Note: the PDK is modified. The flow below ran on IHP SG13G2 with a modified .lib file, in which the cells' delays, pin capacitances and power were randomly rescaled. The results are therefore not those of the original IHP SG13G2. The other PDK files (.lef, .gds, wire RC) are unchanged.

[src/rtl/core_db_pkg.sv]
// Shared definitions for the Hamming(7,4) data-bucket link: field widths,
// codeword bit positions, flit layout and the encode/syndrome helpers.
package core_db_pkg;

    localparam int DW   = 8;   // bucket word: [7:4] data, [3:0] IP
    localparam int FW   = 11;  // router flit: [10:7] IP, [6:0] codeword
    localparam int CW_W = 7;

    // Codeword bit index = Hamming position - 1
    localparam int P1 = 0;
    localparam int P2 = 1;
    localparam int D1 = 2;
    localparam int P4 = 3;
    localparam int D2 = 4;
    localparam int D3 = 5;
    localparam int D4 = 6;

    typedef struct packed {
        logic [3:0]      ip;
        logic [CW_W-1:0] cw;
    } flit_t;

    function automatic logic [CW_W-1:0] ham74_encode(input logic [3:0] nibble);
        logic [CW_W-1:0] cw;
        cw     = '0;
        cw[D1] = nibble[0];
        cw[D2] = nibble[1];
        cw[D3] = nibble[2];
        cw[D4] = nibble[3];
        cw[P1] = nibble[0] ^ nibble[1] ^ nibble[3];
        cw[P2] = nibble[0] ^ nibble[2] ^ nibble[3];
        cw[P4] = nibble[1] ^ nibble[2] ^ nibble[3];
        return cw;
    endfunction

    // Syndrome is the position (1..7) of a single flipped bit, 0 if clean;
    // kept here so the bucket-side decoder uses the same bit map.
    function automatic logic [2:0] ham74_syndrome(input logic [CW_W-1:0] cw);
        logic [2:0] syn;
        syn[0] = cw[P1] ^ cw[D1] ^ cw[D2] ^ cw[D4];
        syn[1] = cw[P2] ^ cw[D1] ^ cw[D3] ^ cw[D4];
        syn[2] = cw[P4] ^ cw[D2] ^ cw[D3] ^ cw[D4];
        return syn;
    endfunction

endpackage

[src/rtl/core_db_fifo.sv]
// Small valid/ready FIFO with registered storage; outputs depend only on
// state, so there is no combinational path from the write to the read side.
module core_db_fifo #(
    parameter int DEPTH = 2,
    parameter int W     = 11
) (
    input  logic         clk,
    input  logic         rst_n,
    input  logic         in_valid_i,
    output logic         in_ready_o,
    input  logic [W-1:0] in_data_i,
    output logic         out_valid_o,
    input  logic         out_ready_i,
    output logic [W-1:0] out_data_o
);

    localparam int            AW       = $clog2(DEPTH);
    localparam logic [AW:0]   FULL_CNT = (AW+1)'(DEPTH);

    logic [W-1:0]  mem_q [DEPTH];
    logic [AW-1:0] wr_ptr_q, wr_ptr_d;
    logic [AW-1:0] rd_ptr_q, rd_ptr_d;
    logic [AW:0]   count_q,  count_d;
    logic          push, pop;

    assign in_ready_o  = (count_q != FULL_CNT);
    assign out_valid_o = (count_q != '0);
    assign push        = in_valid_i & in_ready_o;
    assign pop         = out_valid_o & out_ready_i;

    // Empty slots read as zero so out_data is 0 after reset and between flits
    assign out_data_o  = out_valid_o ? mem_q[rd_ptr_q] : '0;

    always_comb begin
        wr_ptr_d = wr_ptr_q;
        rd_ptr_d = rd_ptr_q;
        count_d  = count_q;
        // Power-of-two depth makes the pointer wrap a natural overflow
        if (push) wr_ptr_d = wr_ptr_q + AW'(1);
        if (pop)  rd_ptr_d = rd_ptr_q + AW'(1);
        case ({push, pop})
            2'b10:   count_d = count_q + (AW+1)'(1);
            2'b01:   count_d = count_q - (AW+1)'(1);
            default: count_d = count_q;
        endcase
    end

    // NOTE: non-blocking (<=) in every clocked block so all registers update
    // from pre-edge values, independent of statement order.
    always_ff @(posedge clk or negedge rst_n) begin
        if (!rst_n) begin
            wr_ptr_q <= '0;
            rd_ptr_q <= '0;
            count_q  <= '0;
        end else begin
            wr_ptr_q <= wr_ptr_d;
            rd_ptr_q <= rd_ptr_d;
            count_q  <= count_d;
        end
    end

    // NOTE: storage has no reset; occupancy alone defines which entries are
    // live, and a resettable array would cost a reset tree for nothing.
    always_ff @(posedge clk) begin
        if (push) mem_q[wr_ptr_q] <= in_data_i;
    end

    a_count_bound: assert property (@(posedge clk) disable iff (!rst_n)
        count_q <= FULL_CNT);
    a_no_push_full: assert property (@(posedge clk) disable iff (!rst_n)
        (count_q == FULL_CNT) |-> !push);

endmodule

[src/rtl/core_db_enc.sv]
// Hamming(7,4) encoder for the bucket-to-router path with optional single-bit
// error injection, a small output buffer and a wrapping delivered-flit counter.
module core_db_enc
    import core_db_pkg::*;
#(
    parameter int DEPTH = 2,
    parameter int CNTW  = 16
) (
    input  logic            clk,
    input  logic            rst_n,
    input  logic            in_valid,
    output logic            in_ready,
    input  logic [DW-1:0]   in_data,
    input  logic [2:0]      inj_pos,
    output logic            out_valid,
    input  logic            out_ready,
    output logic [FW-1:0]   out_data,
    output logic [CNTW-1:0] flit_cnt
);

    flit_t           flit_d;
    logic [CW_W-1:0] inj_mask;
    logic [CNTW-1:0] flit_cnt_q, flit_cnt_d;
    logic            pop;

    // Injection is applied after parity so the flit carries a genuine
    // single-bit error at Hamming position inj_pos.
    always_comb begin
        inj_mask = '0;
        if (inj_pos != 3'd0) inj_mask = CW_W'(1) << (inj_pos - 3'd1);
        flit_d.ip = in_data[3:0];
        flit_d.cw = ham74_encode(in_data[7:4]) ^ inj_mask;
    end

    core_db_fifo #(
        .DEPTH (DEPTH),
        .W     (FW)
    ) u_fifo (
        .clk         (clk),
        .rst_n       (rst_n),
        .in_valid_i  (in_valid),
        .in_ready_o  (in_ready),
        .in_data_i   (flit_d),
        .out_valid_o (out_valid),
        .out_ready_i (out_ready),
        .out_data_o  (out_data)
    );

    assign pop = out_valid & out_ready;

    always_comb begin
        flit_cnt_d = flit_cnt_q;
        if (pop) flit_cnt_d = flit_cnt_q + CNTW'(1);
    end

    always_ff @(posedge clk or negedge rst_n) begin
        if (!rst_n) flit_cnt_q <= '0;
        else        flit_cnt_q <= flit_cnt_d;
    end

    assign flit_cnt = flit_cnt_q;

endmodule

[config.mk]
export PLATFORM = ihp-sg13g2
export DESIGN_NAME = core_db_enc
export DESIGN_NICKNAME = d
export VERILOG_FILES = /design/src/rtl/core_db_pkg.sv /design/src/rtl/core_db_fifo.sv /design/src/rtl/core_db_enc.sv
export SDC_FILE = /design/constraint.sdc
export NUM_CORES = 1
export LEC_CHECK = 0
export ABC_AREA = 1
export BUFFER_PORTS_ARGS = -buffer_cell sg13g2_buf_2
export CORE_MARGIN = 22
export CORE_UTILIZATION = 40
export DETAILED_ROUTE_END_ITERATION = 12
export GPL_TIMING_DRIVEN = 0
export LIB_FILES = /design/modified/sg13g2_stdcell_typ_1p20V_25C.lib
export PLACE_DENSITY_LB_ADDON = 0.3
export SETUP_SLACK_MARGIN = 0.5
export SLEW_MARGIN = 20
export SYNTH_ARGS = -nofsm -noshare
export SYNTH_HDL_FRONTEND = slang
export SYNTH_SLANG_ARGS = --single-unit
[constraint.sdc]
create_clock -name clk -period 2.1 [get_ports clk]
set_clock_uncertainty 0.2 [all_clocks]
set_input_delay 0.315 -clock clk [delete_from_list [all_inputs] [get_ports clk]]
set_output_delay 0.315 -clock clk [all_outputs]
set_load 0.05 [all_outputs]
[ihp-sg13g2_excerpts/config.mk]
# Some lines of ihp-sg13g2/config.mk
# The design's config.mk overrides what is set with ?=.
export DONT_USE_CELLS += \
sg13g2_lgcp_1 \
sg13g2_sighold \
sg13g2_slgcp_1 \
sg13g2_dfrbp_2
export IO_PLACER_V ?= Metal2
export IO_PLACER_H ?= Metal3
export MIN_ROUTING_LAYER    ?= Metal2
export MAX_ROUTING_LAYER    ?= Metal5
[ihp-sg13g2_excerpts/tech.lef]
# Some lines of ihp-sg13g2/lef/sg13g2_tech.lef
LAYER Metal1
  TYPE ROUTING ;
  DIRECTION HORIZONTAL ;
  PITCH 0.42 ;
  WIDTH 0.16 ;
END Metal1
LAYER Metal2
  TYPE ROUTING ;
  DIRECTION VERTICAL ;
  PITCH 0.48 ;
  WIDTH 0.20 ;
END Metal2
LAYER Metal3
  TYPE ROUTING ;
  DIRECTION HORIZONTAL ;
  PITCH 0.42 ;
  WIDTH 0.20 ;
END Metal3
LAYER Metal4
  TYPE ROUTING ;
  DIRECTION VERTICAL ;
  PITCH 0.48 ;
  WIDTH 0.20 ;
END Metal4
LAYER Metal5
  TYPE ROUTING ;
  DIRECTION HORIZONTAL ;
  PITCH 0.42 ;
  WIDTH 0.20 ;
END Metal5
# Some lines of ihp-sg13g2/lef/sg13g2_stdcell.lef
SITE CoreSite
  CLASS CORE ;
  SIZE 0.48 BY 3.78 ;
END CoreSite
[ihp-sg13g2_excerpts/setRC.tcl]
# Some lines of ihp-sg13g2/setRC.tcl
# kohm/um and pF/um, for estimates until the routed wires are extracted.
set_layer_rc -layer Metal2 -resistance 2.53519E-03 -capacitance 1.69121E-04
set_layer_rc -layer Metal3 -resistance 1.54329E-03 -capacitance 1.82832E-04
set_layer_rc -layer Metal4 -resistance 6.31424E-04 -capacitance 1.66454E-04
set_layer_rc -layer Metal5 -resistance 6.84051E-04 -capacitance 8.57431E-05
set_wire_rc -signal -resistance 2.07259E-03 -capacitance 1.73072E-04
set_wire_rc -clock -resistance 2.48603E-03 -capacitance 1.44812E-04
[ihp-sg13g2_excerpts/modified/cells.lib]
/* Modified .lib (not the original IHP SG13G2 values) */
/* Excerpt of the modified library that the flow read. It holds, for a selection of cell families,
   the type with the most total area after synthesis of run 1. Some cells of the worst setup path
   after layout of run 1 are included. Delay tables are given for some arcs of that path, cut to the
   rows and columns near its slews and loads. Further tables are examples, with their first few
   index points only. Everything else is left out. */
/* /design/modified/sg13g2_stdcell_typ_1p20V_25C.lib (modified) */
library (sg13g2_stdcell_typ_1p20V_25C) {
  delay_model : table_lookup;
  capacitive_load_unit (1,pf);
  leakage_power_unit : "1pW";
  time_unit : "1ns";
  voltage_unit : "1V";
  input_threshold_pct_fall : 50;
  input_threshold_pct_rise : 50;
  nom_voltage : 1.2;
  output_threshold_pct_fall : 50;
  output_threshold_pct_rise : 50;
  slew_lower_threshold_pct_fall : 20;
  slew_lower_threshold_pct_rise : 20;
  slew_upper_threshold_pct_fall : 80;
  slew_upper_threshold_pct_rise : 80;
  power_lut_template (POWER_7x7ds1) {
    variable_1 : input_transition_time;
    variable_2 : total_output_net_capacitance;
  }
  lu_table_template (TIMING_DELAY_7x7ds1) {
    variable_1 : input_net_transition;
    variable_2 : total_output_net_capacitance;
  }
  power_lut_template (passive_POWER_7x1ds1) {
    variable_1 : input_transition_time;
  }
  cell (sg13g2_a21oi_1) {
    area : 9.072;
    cell_leakage_power : 114.477;
    pin (Y) {
      direction : "output";
      function : "!((A1*A2)+B1)";
      timing () {
        related_pin : "A1";
        timing_sense : negative_unate;
        timing_type : combinational;
        cell_rise (TIMING_DELAY_7x7ds1) {
          index_1 ("0.0186, 0.0966, 0.174");
          index_2 ("0.001, 0.0234");
          values ( \
            "0.0347135, 0.13224", \
            "0.0537594, 0.15626", \
            "0.0641851, 0.176454" \
          );
        }
      }
    }
    pin (A1) {
      direction : "input";
      capacitance : 0.00304406;
    }
    pin (A2) {
      direction : "input";
      capacitance : 0.00307998;
    }
    pin (B1) {
      direction : "input";
      capacitance : 0.00290707;
    }
  }
  cell (sg13g2_buf_1) {
    area : 7.2576;
    cell_leakage_power : 88.2536;
    pin (X) {
      direction : "output";
      function : "A";
      timing () {
        related_pin : "A";
        timing_sense : positive_unate;
        timing_type : combinational;
        cell_fall (TIMING_DELAY_7x7ds1) {
          index_1 ("0.0186, 0.0966");
          index_2 ("0.001, 0.0234, 0.039, 0.0648");
          values ( \
            "0.031619, 0.0647346, 0.0856644, 0.120101", \
            "0.0512888, 0.0852816, 0.106251, 0.140715" \
          );
        }
      }
    }
    pin (A) {
      direction : "input";
      capacitance : 0.00169754;
    }
  }
  cell (sg13g2_buf_2) {
    area : 9.072;
    pin (X) {
      direction : "output";
      function : "A";
      timing () {
        related_pin : "A";
        timing_sense : positive_unate;
        timing_type : combinational;
        cell_rise (TIMING_DELAY_7x7ds1) {
          index_1 ("0.0186, 0.0966");
          index_2 ("0.0468, 0.078");
          values ( \
            "0.0757212, 0.10198", \
            "0.0988338, 0.125064" \
          );
        }
      }
    }
    pin (A) {
      direction : "input";
      capacitance : 0.00196444;
    }
  }
  cell (sg13g2_dfrbpq_1) {
    area : 48.9888;
    cell_leakage_power : 439.044;
    pin (Q) {
      direction : "output";
      function : "IQ";
      timing () {
        related_pin : "CLK";
        timing_sense : non_unate;
        timing_type : rising_edge;
        cell_rise (TIMING_DELAY_7x7ds1) {
          index_1 ("0.0186, 0.0966");
          index_2 ("0.001, 0.0234, 0.039");
          values ( \
            "0.129739, 0.183891, 0.219844", \
            "0.160923, 0.215553, 0.251601" \
          );
        }
      }
    }
    pin (CLK) {
      direction : "input";
      capacitance : 0.00199417;
      internal_power () {
        rise_power (passive_POWER_7x1ds1) {
          index_1 ("0.0186, 0.0966");
          values ( \
            "0.0143608, 0.0138587" \
          );
        }
      }
    }
    pin (D) {
      direction : "input";
      capacitance : 0.00102213;
    }
    pin (RESET_B) {
      direction : "input";
      capacitance : 0.0036624;
    }
    ff (IQ,IQN) {
      clear : "RESET_B'";
      clocked_on : "CLK";
      next_state : "D";
    }
  }
  cell (sg13g2_inv_1) {
    area : 5.4432;
    cell_leakage_power : 63.0032;
    pin (Y) {
      direction : "output";
      function : "!(A)";
      timing () {
        related_pin : "A";
        timing_sense : negative_unate;
        timing_type : combinational;
        cell_rise (TIMING_DELAY_7x7ds1) {
          index_1 ("0.0186, 0.0966, 0.174");
          index_2 ("0.001, 0.0234, 0.039");
          values ( \
            "0.010488, 0.0432974, 0.0653499", \
            "0.020315, 0.0649633, 0.0878944", \
            "0.0252242, 0.0821253, 0.107731" \
          );
        }
      }
    }
    pin (A) {
      direction : "input";
      capacitance : 0.00206456;
    }
  }
  cell (sg13g2_mux2_1) {
    area : 18.144;
    cell_leakage_power : 293.143;
    pin (X) {
      direction : "output";
      function : "(!S*A0)+(S*A1)";
      timing () {
        related_pin : "A0";
        timing_sense : positive_unate;
        timing_type : combinational;
        cell_rise (TIMING_DELAY_7x7ds1) {
          index_1 ("0.0186, 0.0966, 0.174");
          index_2 ("0.001, 0.0234, 0.039");
          values ( \
            "0.049768, 0.0942547, 0.122218", \
            "0.0721395, 0.116836, 0.14486", \
            "0.0873632, 0.132622, 0.160736" \
          );
        }
      }
    }
    pin (A0) {
      direction : "input";
      capacitance : 0.00241908;
    }
    pin (A1) {
      direction : "input";
      capacitance : 0.00250961;
    }
    pin (S) {
      direction : "input";
      capacitance : 0.00439377;
    }
  }
  cell (sg13g2_nand2_1) {
    area : 7.2576;
    cell_leakage_power : 76.3709;
    pin (Y) {
      direction : "output";
      function : "!(A*B)";
      timing () {
        related_pin : "A";
        timing_sense : negative_unate;
        timing_type : combinational;
        cell_rise (TIMING_DELAY_7x7ds1) {
          index_1 ("0.0186, 0.0966, 0.174");
          index_2 ("0.001, 0.0234, 0.039");
          values ( \
            "0.0193103, 0.0738313, 0.110582", \
            "0.0371498, 0.110086, 0.148147", \
            "0.0460524, 0.138812, 0.181419" \
          );
        }
      }
    }
    pin (A) {
      direction : "input";
      capacitance : 0.00242418;
    }
    pin (B) {
      direction : "input";
      capacitance : 0.00250162;
    }
  }
  cell (sg13g2_nor2_1) {
    area : 7.2576;
    cell_leakage_power : 55.5587;
    pin (Y) {
      direction : "output";
      function : "!(A+B)";
      internal_power () {
        related_pin : "B";
        rise_power (POWER_7x7ds1) {
          index_1 ("0.0186, 0.0966, 0.174");
          index_2 ("0.001, 0.0234");
          values ( \
            "0.00395054, 0.00468944", \
            "0.003803, 0.00424148", \
            "0.00407553, 0.00420236" \
          );
        }
      }
    }
    pin (A) {
      direction : "input";
      capacitance : 0.00228051;
    }
    pin (B) {
      direction : "input";
      capacitance : 0.00218929;
    }
  }
  cell (sg13g2_nor2_2) {
    area : 10.8864;
    pin (Y) {
      direction : "output";
      function : "!(A+B)";
      timing () {
        related_pin : "B";
        timing_sense : negative_unate;
        timing_type : combinational;
        cell_fall (TIMING_DELAY_7x7ds1) {
          index_1 ("0.0186, 0.0966");
          index_2 ("0.0234, 0.039, 0.0648");
          values ( \
            "0.0247574, 0.0338285, 0.048754", \
            "0.0452659, 0.0569088, 0.0738109" \
          );
        }
      }
    }
    pin (A) {
      direction : "input";
      capacitance : 0.00435249;
    }
    pin (B) {
      direction : "input";
      capacitance : 0.00420324;
    }
  }
  cell (sg13g2_nor3_1) {
    area : 9.072;
    pin (Y) {
      direction : "output";
      function : "!(A+B+C)";
      timing () {
        related_pin : "A";
        timing_sense : negative_unate;
        timing_type : combinational;
        cell_rise (TIMING_DELAY_7x7ds1) {
          index_1 ("0.0186, 0.0966, 0.174");
          index_2 ("0.001, 0.0234, 0.039");
          values ( \
            "0.0399186, 0.143313, 0.214314", \
            "0.0532168, 0.157552, 0.228775", \
            "0.0612929, 0.168835, 0.24017" \
          );
        }
      }
    }
    pin (A) {
      direction : "input";
      capacitance : 0.00225823;
    }
    pin (B) {
      direction : "input";
      capacitance : 0.00226669;
    }
    pin (C) {
      direction : "input";
      capacitance : 0.00217407;
    }
  }
  cell (sg13g2_tiehi) {
    area : 7.2576;
    cell_leakage_power : 40.0656;
    pin (L_HI) {
      direction : "output";
      function : "1";
    }
  }
  cell (sg13g2_xnor2_1) {
    area : 14.5152;
    cell_leakage_power : 188.924;
    pin (Y) {
      direction : "output";
      function : "!(A^B)";
      timing () {
        related_pin : "A";
        timing_sense : non_unate;
        timing_type : combinational;
        cell_rise (TIMING_DELAY_7x7ds1) {
          index_1 ("0.0186, 0.0966, 0.174");
          index_2 ("0.001, 0.0234, 0.039");
          values ( \
            "0.0495005, 0.169638, 0.251476", \
            "0.0745634, 0.198911, 0.28108", \
            "0.090133, 0.224194, 0.307073" \
          );
        }
      }
      internal_power () {
        related_pin : "B";
        rise_power (POWER_7x7ds1) {
          index_1 ("0.0186, 0.0966");
          index_2 ("0.001, 0.0234");
          values ( \
            "0.0109774, 0.0109318", \
            "0.0105121, 0.0107297" \
          );
        }
      }
    }
    pin (A) {
      direction : "input";
      capacitance : 0.004385;
    }
    pin (B) {
      direction : "input";
      capacitance : 0.00396888;
    }
  }
}
The following results are with the modified .lib, not the original.
# ---- Use of the excerpt's cells after synthesis of run 1
# lib_cell count area_um2
set synth_cells_by_type {}
lappend synth_cells_by_type {dfrbpq_1 42 2057.5}
lappend synth_cells_by_type {nor2_1 81 587.9}
lappend synth_cells_by_type {xnor2_1 15 217.7}
lappend synth_cells_by_type {a21oi_1 23 208.7}
lappend synth_cells_by_type {nor3_1 22 199.6}
lappend synth_cells_by_type {inv_1 35 190.5}
lappend synth_cells_by_type {buf_1 7 50.8}
lappend synth_cells_by_type {mux2_1 2 36.3}
lappend synth_cells_by_type {nor2_2 2 21.8}
lappend synth_cells_by_type {nand2_1 2 14.5}
lappend synth_cells_by_type {tiehi 1 7.3}
lappend synth_cells_by_type {{types not in the excerpt (7)} 20 295.7}
lappend synth_cells_by_type {{all cells} 252 3888.3}

# ---- Cell delays on the worst setup path of the routed design of run 1
# Extracted parasitics: loads include the wires, and delays are computed at the effective capacitance, not at the whole load.
dict set report layout_path_start {
  path_type {reg2out}
  launch_clk_at_ns 0.1179
}
# lib_cell arc edge_in_out wire_delay_in_ns input_slew_ns fanout load_cap_pF arc_delay_ns
set layout_arcs {}
lappend layout_arcs {dfrbpq_1 CLK->Q rise->rise 0.0000 0.0218 3 0.0133 0.1607}
lappend layout_arcs {nor2_2 B->Y rise->fall 0.0001 0.0520 5 0.0239 0.0338}
lappend layout_arcs {buf_1 A->X fall->fall 0.0003 0.0262 3 0.0124 0.0504}
lappend layout_arcs {buf_1 A->X fall->fall 0.0000 0.0282 8 0.0403 0.0896}
lappend layout_arcs {nor3_1 A->Y fall->rise 0.0002 0.0776 1 0.0072 0.0786}
lappend layout_arcs {buf_2 A->X rise->rise 0.0001 0.0651 1 0.0542 0.0952}
dict set report layout_path_end {
  arrival_time_ns 0.6279
  t_required_ns 1.5850
  slack_ns 0.9571
}

The following results are with the modified .lib, not the original.
==> results of run 1 <==
## area by class of cell
type | instances | area, µm² | area share
clock buffers | 9 | 130.6 | 0.02799
flip-flops and latches | 42 | 2058 | 0.4409
clock inverters | 6 | 32.66 | 0.006998
multi-input cells | 160 | 1520 | 0.3258
inverters | 42 | 252.2 | 0.05404
tie cells | 22 | 159.7 | 0.03421
plain buffers | 7 | 50.80 | 0.01089
repair buffers | 53 | 462.7 | 0.09914
## metrics by stage
stage / cell area (µm²) / power, µW
2_1_floorplan: 4041 / 3085
3_3_place_gp: 4431 / 3531
3_5_place_dp: 4503 / 3595
4_1_cts: 4667 / 4015
5_1_grt: 4667 / 4158
6_report: 4667 / 3981
## Yosys cell counts
library cell  count
nor2_1           81
dfrbpq_1         42
inv_1            35
a21oi_1          23
nor3_1           22
xnor2_1          15
nor4_2            8
buf_1             7
inv_2             4
inv_4             3
mux2_1            2
nand2_1           2
nor2_2            2
nor2b_1           2
nor3_2            1
nor4_1            1
tiehi             1
xor2_1            1
## cells in the final DEF, fill, tap and decap left out, drive strengths merged
master,count
a21oi,23
mux2,2
inv,48
dfrbpq,42
nor4,9
nand2,2
xnor2,15
buf,69
tiehi,22
nor3,23
nor2,83
nor2b,2
xor2,1
## worst max-delay path: stages, from the launching register on
cell and delay [ns]:
dfrbpq_1 0.16, nor2_2 0.03, buf_1 0.05, buf_1 0.09, nor3_1 0.08, buf_2 0.10
## sequential cells by signal, summed over array words and instances, names as in the netlist
register and count:
flit_cnt 16, u_fifo.rd_ptr_q 1, u_fifo.mem_q 22, u_fifo.wr_ptr_q 1, u_fifo.count_q 2
## logic make-up after synthesis
logic type / share of synthesized area
AND/OR/NAND/NOR: 0.2683
buffers and inverters: 0.07793
flip-flops: 0.5292
AO/OA/AOI/OAI: 0.05366
XOR/XNOR: 0.05973
multiplexers: 0.009333
other: 0.001867
## metal layers
metal   vias up  share of wire
Metal1      970              -
Metal2      746           0.56
Metal3       14           0.44
Metal4        0         0.0029
Metal5        -              0
## worst paths after layout
kind / start / endpoint / slack, ns / cells past startpoint
min in group asynchronous: rst_n / flit_cnt[9]$_DFFE_PN0P_ / 0.20 / 2
setup reg to reg: flit_cnt[1]$_DFFE_PN0P_ / flit_cnt[15]$_DFFE_PN0P_ / 1.19 / 12
hold / removal: flit_cnt[12]$_DFFE_PN0P_ / flit_cnt[12]$_DFFE_PN0P_ / 0.01 / 2
hold reg to reg: flit_cnt[12]$_DFFE_PN0P_ / flit_cnt[12]$_DFFE_PN0P_ / 0.01 / 2
setup / recovery: u_fifo.count_q[1]$_DFFE_PN0P_ / out_data[8] / 0.96 / 5
max in group asynchronous: rst_n / flit_cnt[15]$_DFFE_PN0P_ / 1.35 / 3
## where the power goes
part / internal, µW / total [µW] / switching, µW
logic: 637 / 1500 / 862
clock network: 261 / 415 / 154
registers: 1970 / 2070 / 99.8
==> impl_metrics.py, run 1 <==
metrics = {
    "global_routing": {
        "grt_max_degree": 9,
        "antenna_found_initial": 0,
        "grt.overflow.total": 0,
        "groute.usage.overall": 0.04905,
        "metal3_usage": 0.07680,
        "metal2_usage": 0.1256,
        "grt_pass1_wl_um": 10700,
        "grt_busiest_layer": "Metal2",
        "grt_use_metal4": 0,
        "grt_pass1_vias": 1774,
    },
    "timing": {
        "post-route-period-util": 0.5442,
        "final_hold_viol_count": 0,
        "hold_slack_ns": 0.01010,
        "report.final.slew_viol_count": 0,
        "period_needed_ns": 1.143,
        "drv_fanout": 0,
        "finalWorstSetupSlack_ns": 0.9571,
        "finalSetupTns_ns": 0,
        "slew_headroom": 0.9452,
        "grt_setup_unrepaired": "no",
        "finalSetupViolCount": 0,
        "fmax_mhz": 875.0,
        "tightest_slew_ns": 0.1373,
    },
    "clock_tree": {
        "post-cts-setup-buffer-count": 0,
        "cts_tree": "done",
        "cts_buffers": 9,
        "ctsResizeCount": 0,
        "clkSlewWorstSetupHoldPaths_ns": 0.02,
        "clockBufferDepth": 2,
        "cts_max_level": 3,
        "root_buffer": "buf_4",
        "clkSinkCount": 42,
        "holdBufCountCts": 0,
        "clock_latency_ns": 0.12,
    },
    "synth": {
        "synthCells": 252,
        "synthesis.area_um2": 3888,
        "postSynthAreaPerCell_um2": 15.43,
        "ys_types": 18,
        "synth_area_leaders": "dfrbpq_1 53%, nor2_1 15%, xnor2_1 5.6%, a21oi_1 5.4%, nor3_1 5.1%",
        "yosysWarnings": 1,
        "synth.top_cell.area_share": 0.5292,
        "synth_area_leader_cell": "dfrbpq_1",
        "ys_seq_area_frac": 0.5292,
        "ys_ff_latch": 42,
    },
    "route": {
        "wl_per_cell_um": 20.56,
        "first_pass_iters": 4,
        "wirelength_um": 7011,
        "metal4_length_um": 20,
        "drc": 0,
        "viasPerCell": 5.073,
        "vias": 1730,
        "metal3WireLength_um": 3091,
        "metal2_length_um": 3900,
        "final_antenna_net_count": 0,
        "initialDrtViolationCount": 78,
    },
    "power": {
        "power_density_nw_per_um2": 853.2,
        "peakVddDrop_v": 0.005163,
        "p_leak_uw": 0.2164,
    },
    "worst_setup_path": {
        "cp-start-kind": "flop",
        "critical_path_class": "reg -> out",
        "worstPathArrival_ns": 0.63,
        "critPathMaxFanout": 8,
        "required_ns": 1.58,
        "end_kind": "output port",
    },
    "cells_and_area": {
        "fin_util": 0.5019,
        "antennaDiodeCount": 0,
        "drive_gt1_frac": 0.2053,
        "final_net_count": 352,
        "syn_to_final_growth_pct": 20.02,
        "fillers": 570,
        "fin_cells": 341,
    },
    "floorplan": {
        "die_height_um": 142.6,
        "tap_cells": 0,
        "die-area_um2": 20330,
        "num_rows": 25,
        "die_x_um": 142.6,
        "pin_count": 44,
        "start_util": 0.4181,
        "core-area_um2": 9299,
    },
    "placed_design": {
        "placed_cells": 326,
        "dp_hpwl_um": 5648,
        "port_buffers": 43,
        "gp_congestion": 0.4937,
        "pre_cts_ws_ns": 1.035,
    },
    "outcome": {
        "status": "finished, final reports clean",
    },
    "hold_path": {
        "worst_hold_path_type": "reg -> reg",
    },
    "job": {
        "drv_cap": 0,
    },
}
No activity file was read; power rests on OpenSTA's default activity.
==> run 2: changes to the inputs <==
- clock period: 2.1 -> 1.1 ns (I/O delays scaled with it)
The following results are with the modified .lib, not the original.
==> run 2 against run 1 <==
Against the previous run:
- the flow now finishes with violations (hold timing)
- clock-buffer cell count grew 1
- combinational power grew to 4.5 times the previous value
- sequential share of layout area shrank 14 points
- total power grew to 2.9 times the previous value
- register-to-register slack lost 1.0 ns
- flip-flop and latch count is the same
- critical endpoint is now flit_cnt[2]$_DFFE_PN0P_
- final area grew 49%
- worst hold slack lost 0.046 ns
- cell count grew 27%
- non-clock buffer count grew 92
- global-route usage grew 2.0 points
==> impl_metrics.py, run 2 (synthesis results as in run 1) <==
metrics = {
    "worst_setup_path": {
        "critical_path_class": "reg -> reg",
        "cp-startpoint": "flit_cnt[1]$_DFFE_PN0P_",
        "ff2ff_setup_slack_ns": 0.18,
        "cp-start-kind": "flop",
        "required_ns": 0.93,
        "worstPathArrival_ns": 0.75,
        "end_kind": "flop",
        "rr_startpoint": "flit_cnt[1]$_DFFE_PN0P_",
        "critPathMaxFanout": 3,
    },
    "clock_tree": {
        "clock_latency_ns": 0.12,
        "cts_max_level": 3,
        "root_buffer": "buf_4",
        "cts_tree": "done",
        "clkSlewWorstSetupHoldPaths_ns": 0.03,
        "cts_buffers": 9,
        "clkSinkCount": 42,
        "clockBufferDepth": 2,
    },
    "power": {
        "peakVddDrop_v": 0.01639,
        "p_leak_uw": 0.1764,
        "power_density_nw_per_um2": 1681,
    },
    "placed_design": {
        "gp_congestion": 0.4842,
        "dp_hpwl_um": 5777,
        "placed_cells": 326,
        "port_buffers": 43,
        "placed_cell_area_um2": 4919,
    },
    "timing": {
        "post-route-period-util": 0.8392,
        "period_needed_ns": 0.9231,
        "final_hold_viol_count": 10,
        "finalSetupTns_ns": 0,
        "slew_headroom": 0.9333,
        "finalSetupViolCount": 0,
        "report.final.slew_viol_count": 0,
        "grt_setup_unrepaired": "yes",
        "tightest_slew_ns": 0.1673,
        "fmax_mhz": 1083,
        "hold_slack_ns": -0.03541,
        "drv_fanout": 0,
    },
    "floorplan": {
        "start_util": 0.4181,
        "tap_cells": 0,
        "core-area_um2": 9299,
        "die_x_um": 142.6,
        "pin_count": 44,
        "die_height_um": 142.6,
        "num_rows": 25,
        "die-area_um2": 20330,
    },
    "global_routing": {
        "grt.overflow.total": 0,
        "grt_pass1_vias": 2259,
        "grt_pass1_wl_um": 15270,
        "antenna_found_initial": 0,
        "grt_max_degree": 9,
        "groute.usage.overall": 0.06885,
    },
    "route": {
        "wl_per_cell_um": 25.28,
        "vias": 2330,
        "viasPerCell": 5.369,
        "wirelength_um": 10970,
        "first_pass_iters": 4,
        "final_antenna_net_count": 0,
        "initialDrtViolationCount": 188,
        "drc": 0,
    },
    "job": {
        "drv_cap": 0,
    },
    "outcome": {
        "violations": "hold timing",
        "status": "finished, violations left",
    },
    "cells_and_area": {
        "syn_to_final_growth_pct": 78.39,
        "fillers": 336,
        "fin_cells": 434,
        "stdcell_area_um2": 6936,
        "mostFrequentLayoutCells": "63 x buf_1, 53 x nor2_2, 43 x buf_8",
        "largest_reg_flops": 22,
        "antennaDiodeCount": 0,
        "multiInputGateArea_um2": 1969,
        "final_net_count": 444,
        "regArea_um2": 2092,
        "fin_util": 0.7460,
        "drive_gt1_frac": 0.5530,
        "largest-register": "u_fifo.mem_q",
        "final_common_cell": "buf_1",
    },
    "hold_path": {
        "worstHoldStart": "in_valid",
        "worst_hold_path_type": "in -> reg",
    },
}
==> run 2: changes by cell type in the layout (fill, tap and decap cells not counted), sizes merged <==
cell and delta:
buf +93
==> run 2: power by group <==
| group | switching, µW | total [µW] | internal [µW] |
|---|---|---|---|
| Sequential | 285 | 4100 | 3810 |
| Clock | 315 | 830 | 515 |
| Combinational | 2340 | 6730 | 4390 |
==> run 2: path summary, 6_finish.rpt <==
path,cells after the start,endpoint
worst max-delay path,12,flit_cnt[2]$_DFFE_PN0P_
worst min-delay path,3,u_fifo.count_q[0]$_DFFE_PN0P_
worst max register to register,12,flit_cnt[2]$_DFFE_PN0P_
worst min register to register,2,u_fifo.mem_q[0][5]$_DFFE_PP_
max in group asynchronous,3,flit_cnt[4]$_DFFE_PN0P_
min in group asynchronous,2,u_fifo.rd_ptr_q$_DFFE_PN0P_
==> run 2: what timing repair did <==
action / 4_1_cts / 5_1_grt
setup endpoints to repair: 87 / 71
hold endpoints to repair: 11 / 10
gates resized for setup: 134 / 51
pin swaps: 29 / 31
setup buffers: 70 / 22
==> run 2: stage by stage <==
| stage | total power [µW] | worst slack [ns] |
|---|---|---|
| detailed placement | 7538 | 0.1540 |
| finish | 11660 | 0.1769 |
| CTS | 10800 | 0.2181 |
| floorplan | 6561 | 0.2161 |
| global placement | 7428 | 0.1726 |
| global route | 12030 | 0.1322 |
==> run 2: routing by layer <==
metal,up-vias,routed length (µm),part of all wire,track usage
Metal3,75,3999,0.36,0.09234
Metal2,1096,6454,0.59,0.1935
Metal5,-,0,0,0
Metal4,0,518,0.047,0.003292
Metal1,1159,-,-,-
==> run 2: final cells by class <==
cell class | count | area share
sequential | 42 | 0.3016
timing repair buffer | 145 | 0.2966
multi-input combinational | 160 | 0.2838
inverter | 42 | 0.04656
buffer | 7 | 0.02380
tie | 22 | 0.02302
clock buffer | 10 | 0.01988
clock inverter | 6 | 0.004708
==> run 2: worst max-delay path: stages (launching register included) <==
cell,delay (ns)
dfrbpq_2,0.16
inv_4,0.01
buf_1,0.04
buf_1,0.05
buf_1,0.04
buf_1,0.03
buf_1,0.04
buf_1,0.04
buf_1,0.04
buf_1,0.04
nor3_2,0.04
xnor2_1,0.08
inv_1,0.02
==> run 3: changes to the inputs <==
- ABC_AREA: 1 -> 0
- clock period: 1.1 -> 0.8 ns (I/O delays scaled with it)
The following results are with the modified .lib, not the original.
==> run 3 against run 2 <==
Against the previous run:
- the flow finishes with violations (hold timing, setup timing)
- synthesized area down 5.1%
- first-iteration DRC count down 43%
- sequential share of layout area up 2.9 points
- non-clock buffer count down 27
- worst setup slack worse by 0.34 ns
- worst hold slack worse by 0.042 ns
- largest power group unchanged
- critical path type unchanged
- register-to-register slack worse by 0.34 ns
- critical path depth down 5
- synthesized cell count down 23%
- global-route usage down 0.86 points
- total power up 12%
- clock-buffer cell count unchanged
==> impl_metrics.py, run 3 <==
metrics = {
    "route": {
        "vias": 1882,
        "final_antenna_net_count": 0,
        "first_pass_iters": 4,
        "metal4_length_um": 182,
        "metal2_length_um": 5464,
        "wirelength_um": 9145,
        "viasPerCell": 5.377,
        "initialDrtViolationCount": 107,
        "drc": 0,
        "metal3WireLength_um": 3498,
        "wl_per_cell_um": 26.13,
    },
    "worst_setup_path": {
        "critPathMaxFanout": 5,
        "required_ns": 0.62,
        "cp-start-kind": "flop",
        "critical_path_class": "reg -> reg",
        "worstPathArrival_ns": 0.78,
        "end_kind": "flop",
    },
    "floorplan": {
        "die-area_um2": 19620,
        "die_x_um": 140.1,
        "tap_cells": 0,
        "die_height_um": 140.1,
        "pin_count": 44,
        "num_rows": 25,
        "start_util": 0.4088,
        "core-area_um2": 9027,
    },
    "timing": {
        "slew_headroom": 0.9388,
        "finalSetupViolCount": 49,
        "finalWorstSetupSlack_ns": -0.1632,
        "period_needed_ns": 0.9632,
        "fmax_mhz": 1038,
        "report.final.slew_viol_count": 0,
        "tightest_slew_ns": 0.1535,
        "grt_setup_unrepaired": "yes",
        "hold_slack_ns": -0.07732,
        "post-route-period-util": 1.204,
        "drv_fanout": 0,
        "final_hold_viol_count": 31,
    },
    "power": {
        "power.internal_uw": 10170,
        "power_density_nw_per_um2": 2057,
        "p_leak_uw": 0.1901,
        "peakVddDrop_v": 0.02026,
        "finalPower_uw": 13030,
        "comb_power_share": 0.491,
        "p_sw_frac": 0.2190,
        "p_sw_uw": 2853,
        "p_clk_frac": 0.087,
        "p_seq_frac": 0.422,
    },
    "cells_and_area": {
        "largest-register": "u_fifo.mem_q",
        "fillers": 346,
        "syn_to_final_growth_pct": 71.63,
        "antennaDiodeCount": 0,
        "largest_reg_flops": 22,
        "drive_gt1_frac": 0.4571,
        "mostFrequentLayoutCells": "44 x buf_8, 36 x buf_1, 34 x buf_2",
        "fin_cells": 350,
        "final_net_count": 360,
        "stdcell_area_um2": 6334,
        "final_common_cell": "buf_8",
    },
    "synth": {
        "yosys.area_share.simple": 0.1667,
        "synth_comb_area_leader": "simple AND/OR/NAND/NOR gates",
        "synth_common_cells": "42 x dfrbpq_1, 26 x xnor2_1, 25 x nand2_1, 14 x a21oi_1, 14 x mux2_1",
        "synth_most_common_cell": "dfrbpq_1",
        "synth-xor-area-share": 0.1180,
        "ys_ff_latch": 42,
        "yosysWarnings": 1,
        "synthesis.area_um2": 3690,
        "synth_compound_area_frac": 0.06146,
        "ys_seq_area_frac": 0.5575,
        "synth_area_leaders": "dfrbpq_1 56%, xnor2_1 10%, mux2_1 6.9%, nand2_1 4.9%, a21oi_1 3.4%",
        "synth.area.mux_share": 0.06883,
        "postSynthAreaPerCell_um2": 18.93,
        "synthCells": 195,
        "ys_types": 22,
        "synth_area_leader_cell": "dfrbpq_1",
        "yosys_most_used_dff": "dfrbpq_1",
        "synth.top_cell.area_share": 0.5575,
    },
    "hold_path": {
        "worst_hold_path_type": "in -> reg",
    },
    "clock_tree": {
        "root_buffer": "buf_4",
        "cts_max_level": 3,
        "clkSlewWorstSetupHoldPaths_ns": 0.03,
        "clockBufferDepth": 2,
        "cts_tree": "done",
        "clock_latency_ns": 0.12,
        "cts_buffers": 9,
        "clkSinkCount": 42,
    },
    "placed_design": {
        "dp_hpwl_um": 5162,
        "placed_cells": 267,
        "placed_cell_area_um2": 4525,
        "port_buffers": 43,
        "gp_congestion": 0.5294,
    },
    "outcome": {
        "violations": "hold timing, setup timing",
        "status": "finished, violations left",
    },
    "job": {
        "drv_cap": 0,
    },
    "global_routing": {
        "groute.usage.overall": 0.06028,
        "grt_pass1_wl_um": 12850,
        "antenna_found_initial": 0,
        "grt_max_degree": 9,
        "grt.overflow.total": 0,
        "grt_pass1_vias": 1843,
    },
}
-- run 3: changes by cell type in the layout (fill, tap and decap cells not counted), moves of 12 or more --
cell	before	now
nor2_1	30	0
nor2_2	53	2
buf_1	63	36
nand2b_1	0	12
nor3_2	19	5
mux2_1	2	14
inv_1	30	11
nand2_2	1	16
-- run 3: cells by family (layout without fill, tap and decap cells) --
| group | Yosys count | count (layout) |
|---|---|---|
| other cells | 1 | 22 |
| buf+inv | 15 | 149 |
| compound gates | 25 | 25 |
| flops | 42 | 42 |
| simple gates | 68 | 68 |
| xor+xnor | 30 | 30 |
| mux | 14 | 14 |
-- run 3: final timing paths --
path	start	endpoint	slack, ns	depth (start not counted)
max	flit_cnt[3]$_DFFE_PN0P_	flit_cnt[9]$_DFFE_PN0P_	-0.16	7
min reg2reg	u_fifo.mem_q[0][6]$_DFFE_PP_	u_fifo.mem_q[0][6]$_DFFE_PP_	0.03	2
max in group asynchronous	rst_n	flit_cnt[10]$_DFFE_PN0P_	0.39	3
min	in_data[3]	u_fifo.mem_q[1][10]$_DFFE_PP_	-0.08	2
min in group asynchronous	rst_n	u_fifo.count_q[0]$_DFFE_PN0P_	-0.05	2
max reg2reg	flit_cnt[3]$_DFFE_PN0P_	flit_cnt[9]$_DFFE_PN0P_	-0.16	7
-- run 3: per-layer routing --
layer   track usage  up-vias  part of all wire
Metal5            0        -                 0
Metal4            0        0             0.020
Metal3      0.08497       34              0.38
Metal2       0.1665      871              0.60
Metal1            -      977                 -
-- run 3: area by class of cell --
type / count / area, µm² / share of cell area
clock buffers: 10 / 137.9 / 0.02177
flip-flops and latches: 42 / 2092 / 0.3303
tie cells: 22 / 159.7 / 0.02521
plain buffers: 7 / 136.1 / 0.02148
multi-input cells: 137 / 1707 / 0.2696
inverters: 8 / 59.88 / 0.009453
clock inverters: 6 / 32.66 / 0.005156
repair buffers: 118 / 2009 / 0.3171
-- run 3: timing repair --
| action | 4_1_cts | 5_1_grt |
|---|---|---|
| setup buffers | 39 | 28 |
| endpoints found under the hold margin | 31 | 31 |
| pin swaps | 21 | 18 |
| resized for setup | 129 | 27 |
| setup endpoints to repair | 91 | 91 |
-- run 3: power by group through the flow --
stage / sequential (µW) / clock, µW / combinational (µW)
2_1_floorplan: 5710 / 0 / 2240
3_3_place_gp: 5500 / 0 / 3300
3_5_place_dp: 5530 / 0 / 3390
4_1_cts: 5480 / 1140 / 5730
5_1_grt: 5560 / 1230 / 6650
6_report: 5500 / 1140 / 6390
-- run 3: worst max-delay path, cell delays in order, from the launching register on --
cell,delay [ns]
dfrbpq_2,0.16
nand4_1,0.10
buf_2,0.06
nor4_2,0.05
buf_2,0.07
buf_2,0.05
nand3_1,0.07
xnor2_1,0.10
-- run 3: through the flow --
step                  util  worst slack, ns  TNS, ns  hold WS, ns
detailed placement  0.5013          -0.1982   -4.998      0.01999
floorplan                -          -0.1521   -2.887     -0.01747
CTS                 0.6611         -0.08973   -2.437     -0.08281
finish              0.7017          -0.1632   -3.268     -0.07732
global route        0.7017          -0.2106   -4.949     -0.08582
global placement    0.4949          -0.1836   -2.136      0.01693
